<file path="src/rtl/add64_seq.sv">
// add64_seq: multi-cycle 64-bit adder.
// The sum (A + B + Cin) mod 2^64 is computed in four 16-bit slices, one per
// clock, with a registered carry between slices. Operands are captured on an
// accepted Start and the result is published on the completing edge.
//
// Ports:
//   Clk    in   1   system clock, rising edge
//   Reset  in   1   asynchronous active-low reset
//   Start  in   1   request, sampled only in IDLE
//   A, B   in  64   operands, captured on accepted Start
//   Cin    in   1   carry into bit 0, captured on accepted Start
//   Busy   out  1   high whenever not IDLE
//   Done   out  1   single-cycle completion pulse
//   out    out 64   sum register
//   Cout   out  1   carry out of bit 63
//   Ovf    out  1   two's-complement overflow
module add64_seq (
  input  logic        Clk,
  input  logic        Reset,
  input  logic        Start,
  input  logic [63:0] A,
  input  logic [63:0] B,
  input  logic        Cin,
  output logic        Busy,
  output logic        Done,
  output logic [63:0] out,
  output logic        Cout,
  output logic        Ovf
);

  typedef enum logic [1:0] {
    IDLE = 2'd0,
    RUN  = 2'd1,
    DONE = 2'd2
  } state_t;

  state_t      state_q;
  logic [63:0] a_q;
  logic [63:0] b_q;
  logic [47:0] psum_q;     // slices 0..2; slice 3 goes straight into out
  logic        carry_q;
  logic [1:0]  k_q;

  logic [15:0] a_sl;
  logic [15:0] b_sl;
  logic [16:0] slice_sum;

  always_comb begin
    a_sl      = a_q[{k_q, 4'b0000} +: 16];
    b_sl      = b_q[{k_q, 4'b0000} +: 16];
    slice_sum = {1'b0, a_sl} + {1'b0, b_sl} + {16'b0, carry_q};
  end

  always_ff @(posedge Clk or negedge Reset) begin
    if (!Reset) begin
      state_q <= IDLE;
      a_q     <= '0;
      b_q     <= '0;
      psum_q  <= '0;
      carry_q <= 1'b0;
      k_q     <= '0;
      Busy    <= 1'b0;
      Done    <= 1'b0;
      out     <= '0;
      Cout    <= 1'b0;
      Ovf     <= 1'b0;
    end else begin
      case (state_q)
        IDLE: begin
          if (Start) begin
            a_q     <= A;
            b_q     <= B;
            carry_q <= Cin;
            k_q     <= '0;
            Busy    <= 1'b1;
            state_q <= RUN;
          end
        end

        RUN: begin
          carry_q <= slice_sum[16];
          k_q     <= k_q + 2'd1;
          case (k_q)
            2'd0: psum_q[15:0]  <= slice_sum[15:0];
            2'd1: psum_q[31:16] <= slice_sum[15:0];
            2'd2: psum_q[47:32] <= slice_sum[15:0];
            default: begin
              // Final slice: publish the whole result in one edge so out
              // never shows a partially updated sum.
              out     <= {slice_sum[15:0], psum_q};
              Cout    <= slice_sum[16];
              Ovf     <= (a_q[63] == b_q[63]) && (slice_sum[15] != a_q[63]);
              Done    <= 1'b1;
              state_q <= DONE;
            end
          endcase
        end

        DONE: begin
          Done    <= 1'b0;
          Busy    <= 1'b0;
          state_q <= IDLE;
        end

        default: begin
          Done    <= 1'b0;
          Busy    <= 1'b0;
          state_q <= IDLE;
        end
      endcase
    end
  end

endmodule

</file>
<file path="config.mk">
export PLATFORM = ihp-sg13g2
export DESIGN_NAME = add64_seq
export DESIGN_NICKNAME = d
export VERILOG_FILES = /design/src/rtl/add64_seq.sv
export SDC_FILE = /design/constraint.sdc
export NUM_CORES = 1
export LEC_CHECK = 0
export BUFFER_PORTS_ARGS = -buffer_cell sg13g2_buf_4
export CAP_MARGIN = 5
export CORE_AREA = 18 18 207 210
export CTS_BUF_LIST = sg13g2_buf_16
export DETAILED_ROUTE_END_ITERATION = 12
export DIE_AREA = 0 0 225 228
export PLACE_DENSITY = 0.82
export SLEW_MARGIN = 20
export SYNTH_ARGS = -nofsm -noshare
export SYNTH_HDL_FRONTEND = slang
export SYNTH_SLANG_ARGS = --single-unit
</file>
<file path="constraint.sdc">
create_clock -name Clk -period 2.82 [get_ports Clk]
set_input_delay 0.141 -clock Clk [delete_from_list [all_inputs] [get_ports Clk]]
set_output_delay 0.141 -clock Clk [all_outputs]
set_load 0.01 [all_outputs]
</file>
==> impl_metrics.prom, run 1 <==
# TYPE chip_impl_metric gauge
chip_impl_metric{name="total_track_usage",unit="%"} 9.23
chip_impl_metric{name="hold_depth",unit=""} 3
chip_impl_metric{name="clk_latency",unit="ns"} 0.25
chip_impl_metric{name="report.final.setup_viol",unit=""} 0
chip_impl_metric{name="fin_crit_sh",unit="%"} 91.1
chip_impl_metric{name="post_layout_nets",unit=""} 1142
chip_impl_metric{name="cts_num_sinks",unit=""} 249
chip_impl_metric{name="critPathMaxFanout",unit=""} 8
chip_impl_metric{name="grt_pass1_wl",unit="um"} 54100
chip_impl_metric{name="grt.metal3_usage",unit="%"} 15.7
chip_impl_metric{name="cts-buffers-inserted",unit=""} 41
chip_impl_metric{name="syn-cell-area",unit="sq mm"} 0.0198
chip_impl_info{name="clockRootBuffer",value="sg13g2_buf_16"} 1
chip_impl_metric{name="final_max_slew_violation_count",unit=""} 0
chip_impl_metric{name="drt-vias-per-instance",unit=""} 6.32
chip_impl_metric{name="cts_setup_buffers",unit=""} 0
chip_impl_metric{name="io_buffers",unit=""} 199
chip_impl_metric{name="global_route.usage.metal2",unit="%"} 21.9
chip_impl_metric{name="drt-initial-drc-count",unit=""} 251
chip_impl_info{name="timing.setup.critical_path_class",value="reg2reg"} 1
chip_impl_metric{name="groute.layer.metal4.usage",unit="%"} 0
chip_impl_info{name="crit_path_frequent_cell",value="sg13g2_a221oi_1"} 1
chip_impl_metric{name="synth_largest_type_area_fraction",unit="%"} 61.7
chip_impl_metric{name="final_setup_tns",unit="ns"} 0
chip_impl_info{name="gr-max-usage-layer",value="Metal2"} 1
chip_impl_metric{name="tapcell.inserted",unit=""} 0
chip_impl_metric{name="gp_routability_congestion",unit=""} 0.559
chip_impl_metric{name="chipHeight",unit="um"} 228
chip_impl_metric{name="drv_cap",unit=""} 0
chip_impl_metric{name="route.detailed.drc",unit=""} 0
chip_impl_metric{name="dieArea",unit="sq mm"} 0.0513
chip_impl_metric{name="cts.clk_slew.worst_paths",unit="ns"} 0.02
chip_impl_metric{name="detailed_place_hpwl",unit="um"} 27900
chip_impl_info{name="grt_setup_unrepaired",value="false"} 1
chip_impl_metric{name="rows",unit=""} 50
chip_impl_info{name="worst_hold_path_type",value="in2reg"} 1
chip_impl_info{name="crit_path_end_kind",value="register"} 1
chip_impl_metric{name="clock.fmax",unit="GHz"} 0.389
chip_impl_metric{name="cts_buffer_depth",unit=""} 3
chip_impl_metric{name="synth.ff_latch_count",unit=""} 249
chip_impl_metric{name="postSynthCellCount",unit=""} 720
chip_impl_metric{name="critical_path_required",unit="ns"} 2.94
chip_impl_metric{name="layout.filler_cells",unit=""} 1427
chip_impl_metric{name="worst-r2r-cell-count",unit=""} 11
chip_impl_info{name="synth_top_cells_by_area",value="sg13g2_dfrbpq_1 62%, sg13g2_mux2_1 22%, sg13g2_mux4_1 6.2%"} 1
chip_impl_metric{name="max_fanout_violation_count",unit=""} 0
chip_impl_metric{name="critPathArrivalTime",unit="ns"} 2.69
chip_impl_metric{name="route.detailed.wl_per_inst",unit="um"} 35.1
chip_impl_metric{name="synth_sequential_area_ratio",unit="%"} 61.7
chip_impl_metric{name="post_synth_num_cell_types",unit=""} 26
chip_impl_metric{name="initial_drt_pass_iterations",unit=""} 4
chip_impl_metric{name="via_count",unit=""} 6387
chip_impl_metric{name="cts-htree-levels",unit=""} 3
chip_impl_metric{name="grt_remaining_overflow",unit=""} 0
chip_impl_metric{name="max_slew_margin",unit="%"} 83.0
chip_impl_metric{name="initial_core_util",unit="%"} 55.5
chip_impl_metric{name="grt_antenna_before_repair",unit=""} 0
chip_impl_metric{name="ant_nets",unit=""} 0
chip_impl_info{name="run_status",value="complete, no violations"} 1
chip_impl_info{name="tritoncts",value="done"} 1
chip_impl_metric{name="cts-hold-fix-buffers",unit=""} 0
chip_impl_metric{name="synth.net_count",unit=""} 852
chip_impl_metric{name="final_period_minus_worst_setup_slack",unit="ns"} 2.57
chip_impl_metric{name="grt_pass1_vias",unit=""} 7263
chip_impl_metric{name="hold_violations_final",unit=""} 0
chip_impl_metric{name="io_pins",unit=""} 200
chip_impl_metric{name="dieWidth",unit="um"} 225
chip_impl_metric{name="placement.setup.worst_slack",unit="ns"} 0.269
chip_impl_metric{name="largest_net_degree_at_the_start_of_global_routing",unit=""} 9
chip_impl_metric{name="timing_worst_slew_pin_value",unit="ns"} 0.425
chip_impl_info{name="critical_path.cell_chain",value="buf_8, mux4_1, a22oi_1, a21oi_2, a221oi_1, o21ai_1, a21o_1, a221oi_1, mux2_1, a221oi_1, a21oi_1"} 1
chip_impl_metric{name="final_layout_size_suffix_gt1_share",unit="%"} 24.7
chip_impl_metric{name="fin_hold_ws",unit="ns"} 0.0798
chip_impl_metric{name="fin_worst_skew",unit="ns"} 0.00764
chip_impl_info{name="worst_path_max_delay_cell",value="sg13g2_a221oi_1"} 1
chip_impl_info{name="netlist.top_cell.by_area",value="sg13g2_dfrbpq_1"} 1
chip_impl_metric{name="syn_to_final_growth",unit="%"} 25.6
chip_impl_metric{name="setup_ws",unit="ns"} 0.251
chip_impl_metric{name="insertedDiodeCount",unit=""} 0
chip_impl_metric{name="wirelength",unit="um"} 35400
chip_impl_metric{name="syn_avg_cell_area",unit="sq um"} 27.5
chip_impl_metric{name="synthesis.yosys.warnings",unit=""} 1
chip_impl_metric{name="count_of_instances_resized_after_the_clock_tree_is_built",unit=""} 0
chip_impl_metric{name="cpPeakStageDelay",unit="ns"} 0.41
chip_impl_metric{name="design.core.area",unit="sq mm"} 0.0357
chip_impl_info{name="cp-start-kind",value="register"} 1
## through the flow
step | instance area (sq um) | util, % | instances
detailed placement | 22900 | 64.3 | 967
global route | 24900 | 69.7 | 1010
CTS | 24900 | 69.7 | 1010
floorplan | 19800 | - | 720
global placement | 22900 | 64.3 | 967
finish | 24900 | 69.7 | 1010
## flip-flops by register name (all words and copies together), names as in the netlist
signal / flops
a_q: 64
b_q: 64
out: 64
psum_q: 48
k_q: 2
state_q: 2
Busy: 1
Cout: 1
Done: 1
Ovf: 1
carry_q: 1
## per-layer routing
metal / wire length, um / part of all wire, % / up-vias
Metal5: 0 / 0 / -
Metal4: 306 / 0.86 / 0
Metal3: 17000 / 48 / 43
Metal2: 18100 / 51 / 2926
Metal1: - / - / 3418
## synthesized netlist by cell type (all sizes together)
| cell type | number |
|---|---|
| mux4 | 32 |
| o21ai | 18 |
| a221oi | 5 |
| mux2 | 241 |
| and3 | 1 |
| a22oi | 4 |
| inv | 9 |
| nor3 | 6 |
| or2 | 2 |
| nand3 | 6 |
| xor2 | 7 |
| xnor2 | 25 |
| nand2 | 18 |
| and2 | 2 |
| a21oi | 10 |
| dfrbpq | 249 |
| nand2b | 4 |
| a21o | 8 |
| nor2 | 25 |
| buf | 41 |
| nor2b | 7 |
## worst max-delay path, delay by kind of cell, from the launching register on
kind                   cells  cell delay, ns
AO/OA/AOI/OAI              8            1.51
multiplexers               2            0.50
buffers and inverters      1            0.15
flip-flops                 1            0.27
## cells by family (layout without fill, tap and decap cells)
kind of cell | Yosys count | in the layout | synth area share (%)
compound gates | 45 | 45 | 2.41
xor+xnor | 32 | 32 | 2.35
buf+inv | 50 | 340 | 2.43
flops | 249 | 249 | 61.7
mux | 273 | 273 | 28.3
simple gates | 71 | 71 | 2.88
## cells in the final DEF (no fill, tap or decap), types with 5 or more instances in the layout
| master | n |
|---|---|
| sg13g2_buf_4 | 199 |
| sg13g2_nor3_1 | 6 |
| sg13g2_a221oi_1 | 5 |
| sg13g2_nand3_1 | 6 |
| sg13g2_nor2b_1 | 7 |
| sg13g2_xnor2_1 | 25 |
| sg13g2_o21ai_1 | 18 |
| sg13g2_a21oi_1 | 9 |
| sg13g2_nor2_1 | 25 |
| sg13g2_mux4_1 | 32 |
| sg13g2_mux2_1 | 241 |
| sg13g2_buf_16 | 42 |
| sg13g2_nand2_1 | 18 |
| sg13g2_buf_1 | 82 |
| sg13g2_xor2_1 | 7 |
| sg13g2_dfrbpq_1 | 249 |
| sg13g2_inv_1 | 10 |
| sg13g2_a21o_1 | 8 |
## cell type report
cell class / count / area [sq um] / area share [%]
clock inverters: 1 / 5.44 / 0.0219
clock buffers: 42 / 1910 / 7.67
inverters: 9 / 49.0 / 0.197
multi-input cells: 421 / 7100 / 28.6
flip-flops and latches: 249 / 12200 / 49.1
repair buffers: 288 / 3590 / 14.4
## worst paths after layout
check	slack, ns	end	from
max reg2reg	0.25	Ovf	k_q[0]
min in group asynchronous	0.12	a_q[39]	Reset
min reg2reg	0.30	Cout	Cout
min	0.08	carry_q	Cin
max in group asynchronous	1.77	psum_q[33]	Reset
max	0.25	Ovf	k_q[0]
Power of run 1 is not shown: default switching activity piles up to over one toggle a cycle in this logic, so the estimate is an artifact.
==> inputs of run 2 (changes only) <==
BUFFER_PORTS_ARGS = -buffer_cell sg13g2_buf_2   (was -buffer_cell sg13g2_buf_4)
==> run 2 against run 1 <==
Clock-buffer cell count unchanged. Core utilization down 2.9 points. Cell count up 0.50%. Clock skew down 0.00089 ns. Worst setup slack better by 0.044 ns. Global-route usage down 0.11 points. First-iteration DRC count up 29%. Routed wire length up 0.14%. Critical endpoint unchanged.
==> impl_metrics.prom, run 2 (same netlist as run 1, synthesis figures left out) <==
# TYPE chip_impl_metric gauge
chip_impl_metric{name="cts_buffer_depth",unit=""} 3
chip_impl_metric{name="post_layout_nets",unit=""} 1147
chip_impl_info{name="worst_hold_path_type",value="in2reg"} 1
chip_impl_metric{name="cts-buffers-inserted",unit=""} 41
chip_impl_metric{name="via_count",unit=""} 6409
chip_impl_metric{name="critPathArrivalTime",unit="ns"} 2.65
chip_impl_info{name="critical_path.cell_chain",value="buf_8, buf_2, mux4_1, nor3_1, a221oi_1, o21ai_1, o21ai_1, a21o_1, a221oi_1, mux2_1, a221oi_1, a21oi_1"} 1
chip_impl_metric{name="dieArea",unit="sq mm"} 0.0513
chip_impl_metric{name="final_setup_tns",unit="ns"} 0
chip_impl_metric{name="area_taken_by_flip_flops_and_latches",unit="sq mm"} 0.0122
chip_impl_metric{name="rows",unit=""} 50
chip_impl_metric{name="report.final.setup_viol",unit=""} 0
chip_impl_info{name="critical_path_origin",value="k_q[0]"} 1
chip_impl_metric{name="detailed_place_hpwl",unit="um"} 27500
chip_impl_metric{name="total_track_usage",unit="%"} 9.12
chip_impl_metric{name="io_buffers",unit=""} 199
chip_impl_info{name="crit_path_end_kind",value="register"} 1
chip_impl_info{name="run_status",value="complete, no violations"} 1
chip_impl_metric{name="initial_core_util",unit="%"} 55.5
chip_impl_info{name="clockRootBuffer",value="sg13g2_buf_16"} 1
chip_impl_info{name="timing.setup.critical_path_class",value="reg2reg"} 1
chip_impl_metric{name="grt_pass1_wl",unit="um"} 53500
chip_impl_metric{name="critical_path_required",unit="ns"} 2.95
chip_impl_metric{name="hold_violations_final",unit=""} 0
chip_impl_metric{name="cts.clk_slew.worst_paths",unit="ns"} 0.02
chip_impl_metric{name="gp_routability_congestion",unit=""} 0.577
chip_impl_metric{name="cts_num_sinks",unit=""} 249
chip_impl_metric{name="metal4_length",unit="um"} 266
chip_impl_metric{name="final_period_minus_worst_setup_slack",unit="ns"} 2.53
chip_impl_metric{name="wirelength",unit="um"} 35500
chip_impl_metric{name="fin_crit_sh",unit="%"} 89.6
chip_impl_metric{name="route.detailed.wl_per_inst",unit="um"} 34.9
chip_impl_metric{name="syn_to_final_growth",unit="%"} 20.4
chip_impl_info{name="mostFrequentLayoutCell",value="sg13g2_dfrbpq_1"} 1
chip_impl_metric{name="post-place-cells",unit=""} 971
chip_impl_metric{name="count_of_instances_resized_after_the_clock_tree_is_built",unit=""} 0
chip_impl_metric{name="critPathMaxFanout",unit=""} 8
chip_impl_info{name="timing.rr.start",value="k_q[0]"} 1
chip_impl_metric{name="timing_worst_slew_pin_value",unit="ns"} 0.448
chip_impl_metric{name="wp_depth",unit=""} 12
chip_impl_metric{name="initial_drt_pass_iterations",unit=""} 6
chip_impl_info{name="tritoncts",value="done"} 1
chip_impl_metric{name="clock.fmax",unit="GHz"} 0.396
chip_impl_metric{name="final_layout_size_suffix_gt1_share",unit="%"} 24.9
chip_impl_metric{name="multi_input_gate_area",unit="sq mm"} 0.00710
chip_impl_metric{name="dieWidth",unit="um"} 225
chip_impl_metric{name="drt-metal2-wl",unit="um"} 18300
chip_impl_metric{name="grt_remaining_overflow",unit=""} 0
chip_impl_metric{name="route.metal3.wl",unit="um"} 16900
chip_impl_metric{name="final_max_slew_violation_count",unit=""} 0
chip_impl_metric{name="tapcell.inserted",unit=""} 0
chip_impl_info{name="worst_path_max_delay_cell",value="sg13g2_dfrbpq_1"} 1
chip_impl_metric{name="cpPeakStageDelay",unit="ns"} 0.38
chip_impl_info{name="cp-start-kind",value="register"} 1
chip_impl_metric{name="io_pins",unit=""} 200
chip_impl_metric{name="drt-initial-drc-count",unit=""} 324
chip_impl_metric{name="max_fanout_violation_count",unit=""} 0
chip_impl_metric{name="largest_net_degree_at_the_start_of_global_routing",unit=""} 9
chip_impl_metric{name="grt_pass1_vias",unit=""} 7142
chip_impl_info{name="largest_registers",value="a_q x64, b_q x64, out x64"} 1
chip_impl_metric{name="critPathBufInv",unit=""} 2
chip_impl_metric{name="cts-htree-levels",unit=""} 3
chip_impl_metric{name="worst-r2r-cell-count",unit=""} 12
chip_impl_metric{name="chipHeight",unit="um"} 228
chip_impl_metric{name="hold_depth",unit=""} 3
chip_impl_metric{name="insertedDiodeCount",unit=""} 0
chip_impl_metric{name="design.core.area",unit="sq mm"} 0.0357
chip_impl_info{name="timing.critical_path.max_delay_family",value="compound AO/OA/AOI/OAI gates"} 1
chip_impl_metric{name="ant_nets",unit=""} 0
chip_impl_info{name="final_cell_mix",value="249 x sg13g2_dfrbpq_1, 241 x sg13g2_mux2_1, 207 x sg13g2_buf_2"} 1
chip_impl_metric{name="drt-vias-per-instance",unit=""} 6.31
chip_impl_info{name="grt_setup_unrepaired",value="false"} 1
chip_impl_metric{name="fin_worst_skew",unit="ns"} 0.00675
chip_impl_metric{name="finalNonFillerCells",unit=""} 1015
chip_impl_info{name="hp-start",value="Cin"} 1
chip_impl_metric{name="route.detailed.drc",unit=""} 0
chip_impl_metric{name="drv_cap",unit=""} 0
chip_impl_metric{name="clk_latency",unit="ns"} 0.26
chip_impl_metric{name="max_slew_margin",unit="%"} 82.2
chip_impl_info{name="crit_path_frequent_cell",value="sg13g2_a221oi_1"} 1
chip_impl_metric{name="layout.filler_cells",unit=""} 1485
chip_impl_metric{name="grt_antenna_before_repair",unit=""} 0
[run 2: metrics by stage]
| step | hold WS, ns | util [%] | worst slack (ns) | instance area [sq um] |
|---|---|---|---|---|
| after floorplan | 0.238 | - | 0.773 | 19800 |
| after global placement | 0.275 | 61.4 | 0.232 | 21900 |
| after detailed placement | 0.288 | 61.4 | 0.181 | 21900 |
| after CTS | 0.0421 | 66.8 | 0.155 | 23800 |
| after global routing | 0.0487 | 66.8 | 0.110 | 23800 |
| final | 0.0710 | 66.8 | 0.294 | 23800 |
[run 2: layout make-up]
type,count,share of cell area (%)
clock buffer,42,8.00
clock inverter,1,0.0229
timing repair buffer,293,10.7
sequential,249,51.2
inverter,9,0.206
multi-input combinational,421,29.8
[run 2: timing repair]
item / CTS / global route
endpoints found under the setup margin: 0 / 4
setup buffers: 0 / 1
hold buffers: 0 / 0
[run 2: final timing paths]
path | to | slack, ns
worst max register to register | Ovf | 0.29
worst min-delay path | carry_q | 0.07
worst max-delay path | Ovf | 0.29
worst min register to register | Cout | 0.29
max in group asynchronous | b_q[11] | 1.73
min in group asynchronous | b_q[35] | 0.14
[run 2: tightest hold or removal path, delay by kind of cell]
family	cells	cell delay (ns)
AOI/OAI and AO/OA	1	0.06
buffers and inverters	2	0.09
[run 2: routing by layer]
metal	up-vias	part of all wire [%]	track usage, %
Metal4	0	0.75	0
Metal2	2936	52	21.6
Metal1	3429	-	-
Metal3	44	48	15.6
Metal5	-	0	0
Power of run 2 is left out for the same reason.
==> inputs of run 3 (changes only) <==
BUFFER_PORTS_ARGS = not set   (was -buffer_cell sg13g2_buf_2)
CORE_AREA = 18 18 200 203   (was 18 18 207 210)
CTS_BUF_LIST = not set   (was sg13g2_buf_16)
CTS_CLUSTER_SIZE = 4   (was not set)
DIE_AREA = 0 0 218 221   (was 0 0 225 228)
DONT_BUFFER_PORTS = 1   (was not set)
PLACE_DENSITY = 0.8   (was 0.82)
==> run 3 against run 2 <==
The run now ends with hold timing, fanout limit unresolved. Routed wire length increased by 20%. Via count increased by 7.9%. Core utilization increased by 11 points. Clock-buffer cell count increased by 39. Hold slack got worse by 0.16 ns. First-iteration DRC count increased by 12%. Global-route usage increased by 2.3 points. Cell count decreased by 5.9%. Critical path type unchanged. Critical endpoint is now carry_q. Largest cell class unchanged.
==> impl_metrics.prom, run 3 (same netlist as run 1, synthesis figures left out) <==
# TYPE chip_impl_metric gauge
chip_impl_metric{name="drt-vias-per-instance",unit=""} 7.24
chip_impl_metric{name="grt_pass1_vias",unit=""} 7273
chip_impl_info{name="crit_path_end_kind",value="register"} 1
chip_impl_metric{name="cts.clk_slew.worst_paths",unit="ns"} 0.02
chip_impl_metric{name="grt_antenna_before_repair",unit=""} 0
chip_impl_info{name="worst_path_max_delay_cell",value="sg13g2_dfrbpq_1"} 1
chip_impl_info{name="tritoncts",value="done"} 1
chip_impl_metric{name="critPathArrivalTime",unit="ns"} 2.79
chip_impl_metric{name="final_setup_tns",unit="ns"} 0
chip_impl_info{name="grt_setup_unrepaired",value="false"} 1
chip_impl_metric{name="cpPeakStageDelay",unit="ns"} 0.38
chip_impl_metric{name="critical_path_required",unit="ns"} 3.05
chip_impl_metric{name="io_buffers",unit=""} 0
chip_impl_metric{name="drt-initial-drc-count",unit=""} 362
chip_impl_metric{name="tapcell.inserted",unit=""} 0
chip_impl_info{name="mostFrequentLayoutCell",value="sg13g2_dfrbpq_1"} 1
chip_impl_metric{name="drv_cap",unit=""} 0
chip_impl_info{name="clockRootBuffer",value="sg13g2_buf_8"} 1
chip_impl_metric{name="fin_worst_skew",unit="ns"} 0.00634
chip_impl_metric{name="rows",unit=""} 48
chip_impl_metric{name="io_pins",unit=""} 200
chip_impl_info{name="critical_path.cell_chain",value="buf_8, buf_4, mux4_1, a22oi_1, o21ai_1, nor3_1, a21oi_1, a21o_1, a221oi_1, buf_2, nor2_1, o21ai_1, a221oi_1"} 1
chip_impl_metric{name="grt_remaining_overflow",unit=""} 0
chip_impl_metric{name="gp_routability_congestion",unit=""} 0.573
chip_impl_info{name="violations",value="hold timing, fanout limit"} 1
chip_impl_metric{name="cts-buffers-inserted",unit=""} 80
chip_impl_metric{name="route.detailed.drc",unit=""} 0
chip_impl_metric{name="cts_buffer_depth",unit=""} 3
chip_impl_metric{name="total_track_usage",unit="%"} 11.4
chip_impl_metric{name="final_period_minus_worst_setup_slack",unit="ns"} 2.56
chip_impl_metric{name="ant_nets",unit=""} 0
chip_impl_info{name="largest_registers",value="a_q x64, b_q x64, out x64"} 1
chip_impl_metric{name="report.final.setup_viol",unit=""} 0
chip_impl_metric{name="cts_num_sinks",unit=""} 249
chip_impl_info{name="cp-start-kind",value="register"} 1
chip_impl_metric{name="fin_crit_sh",unit="%"} 90.8
chip_impl_metric{name="chipHeight",unit="um"} 221
chip_impl_info{name="final_cell_mix",value="249 x sg13g2_dfrbpq_1, 241 x sg13g2_mux2_1, 133 x sg13g2_dlygate4sd3_1"} 1
chip_impl_metric{name="wirelength",unit="um"} 42500
chip_impl_metric{name="max_slew_margin",unit="%"} 76.3
chip_impl_metric{name="fin_hold_ws",unit="ns"} -0.0868
chip_impl_info{name="worst_hold_path_type",value="in2async"} 1
chip_impl_metric{name="design.core.area",unit="sq mm"} 0.0329
chip_impl_metric{name="initial_core_util",unit="%"} 60.1
chip_impl_metric{name="final_max_slew_violation_count",unit=""} 0
chip_impl_metric{name="final_layout_size_suffix_gt1_share",unit="%"} 9.74
chip_impl_metric{name="hold_violations_final",unit=""} 194
chip_impl_metric{name="clk_latency",unit="ns"} 0.38
chip_impl_metric{name="detailed_place_hpwl",unit="um"} 24700
chip_impl_metric{name="critPathMaxFanout",unit=""} 8
chip_impl_metric{name="largest_net_degree_at_the_start_of_global_routing",unit=""} 225
chip_impl_metric{name="syn_to_final_growth",unit="%"} 29.7
chip_impl_metric{name="finalNonFillerCells",unit=""} 955
chip_impl_metric{name="grt_pass1_wl",unit="um"} 61200
chip_impl_metric{name="initial_drt_pass_iterations",unit=""} 4
chip_impl_metric{name="timing_worst_slew_pin_value",unit="ns"} 0.593
chip_impl_metric{name="max_fanout_violation_count",unit=""} 1
chip_impl_metric{name="clock.fmax",unit="GHz"} 0.391
chip_impl_metric{name="post_layout_nets",unit=""} 1086
chip_impl_info{name="run_status",value="finished, violations left"} 1
chip_impl_metric{name="post-place-cells",unit=""} 732
chip_impl_metric{name="dieArea",unit="sq mm"} 0.0482
chip_impl_metric{name="route.detailed.wl_per_inst",unit="um"} 44.5
chip_impl_metric{name="cts-htree-levels",unit=""} 4
chip_impl_info{name="timing.setup.critical_path_class",value="reg2reg"} 1
chip_impl_metric{name="dieWidth",unit="um"} 218
chip_impl_metric{name="insertedDiodeCount",unit=""} 0
chip_impl_metric{name="via_count",unit=""} 6918
## run 3: worst paths after layout
check,startpoint,endpoint,slack (ns),depth (start not counted)
min reg2reg,psum_q[25],out[25],0.31,1
max,k_q[0],carry_q,0.26,13
max reg2reg,k_q[0],carry_q,0.26,13
max in group asynchronous,Reset,a_q[4],2.03,3
min,Reset,a_q[49],-0.09,0
min in group Clk,Start,b_q[63],0.09,3
## run 3: layout make-up
| cell class | instances | area (sq um) |
|---|---|---|
| Sequential cell | 249 | 12200 |
| Fill cell | 951 | 7250 |
| Multi-Input combinational cell | 421 | 7100 |
| Clock buffer | 81 | 3650 |
| Timing Repair Buffer | 193 | 2650 |
| Inverter | 9 | 49.0 |
| Clock inverter | 2 | 12.7 |
## run 3: per-stage QoR
step / utilization (%) / setup slack [ns] / hold slack, ns / cell area, sq um
after CTS: 77.7 / 0.0967 / 0.0342 / 25600
after global routing: 78.0 / 0.117 / 0.0474 / 25700
after detailed placement: 60.1 / 0.114 / 0.271 / 19800
after global placement: 60.1 / 0.252 / 0.271 / 19800
final: 78.0 / 0.260 / -0.0868 / 25700
after floorplan: - / 0.773 / 0.238 / 19800
## run 3: worst max-delay path, delay by kind of cell (launching register included)
kind	cells	cell delay, ns
flip-flops	1	0.38
AO/OA/AOI/OAI	7	1.01
multiplexers	1	0.33
buffers and inverters	3	0.52
AND/OR/NAND/NOR	2	0.16
## run 3: timing repair
action / 4_1_cts / 5_1_grt
endpoints found under the setup margin: 0 / 7
setup buffers: 0 / 3
hold buffers: 132 / 1
endpoints found under the hold margin: 153 / 4
gates resized for setup: 0 / 2
## run 3: metal layers
metal / global-route usage (%) / routed length [um] / up-vias
Metal4: 0.512 / 1690 / 0
Metal5: 0 / 0 / -
Metal1: - / - / 3312
Metal3: 16.7 / 17400 / 227
Metal2: 30.3 / 23400 / 3379
Power of run 3 is left out for the same reason.
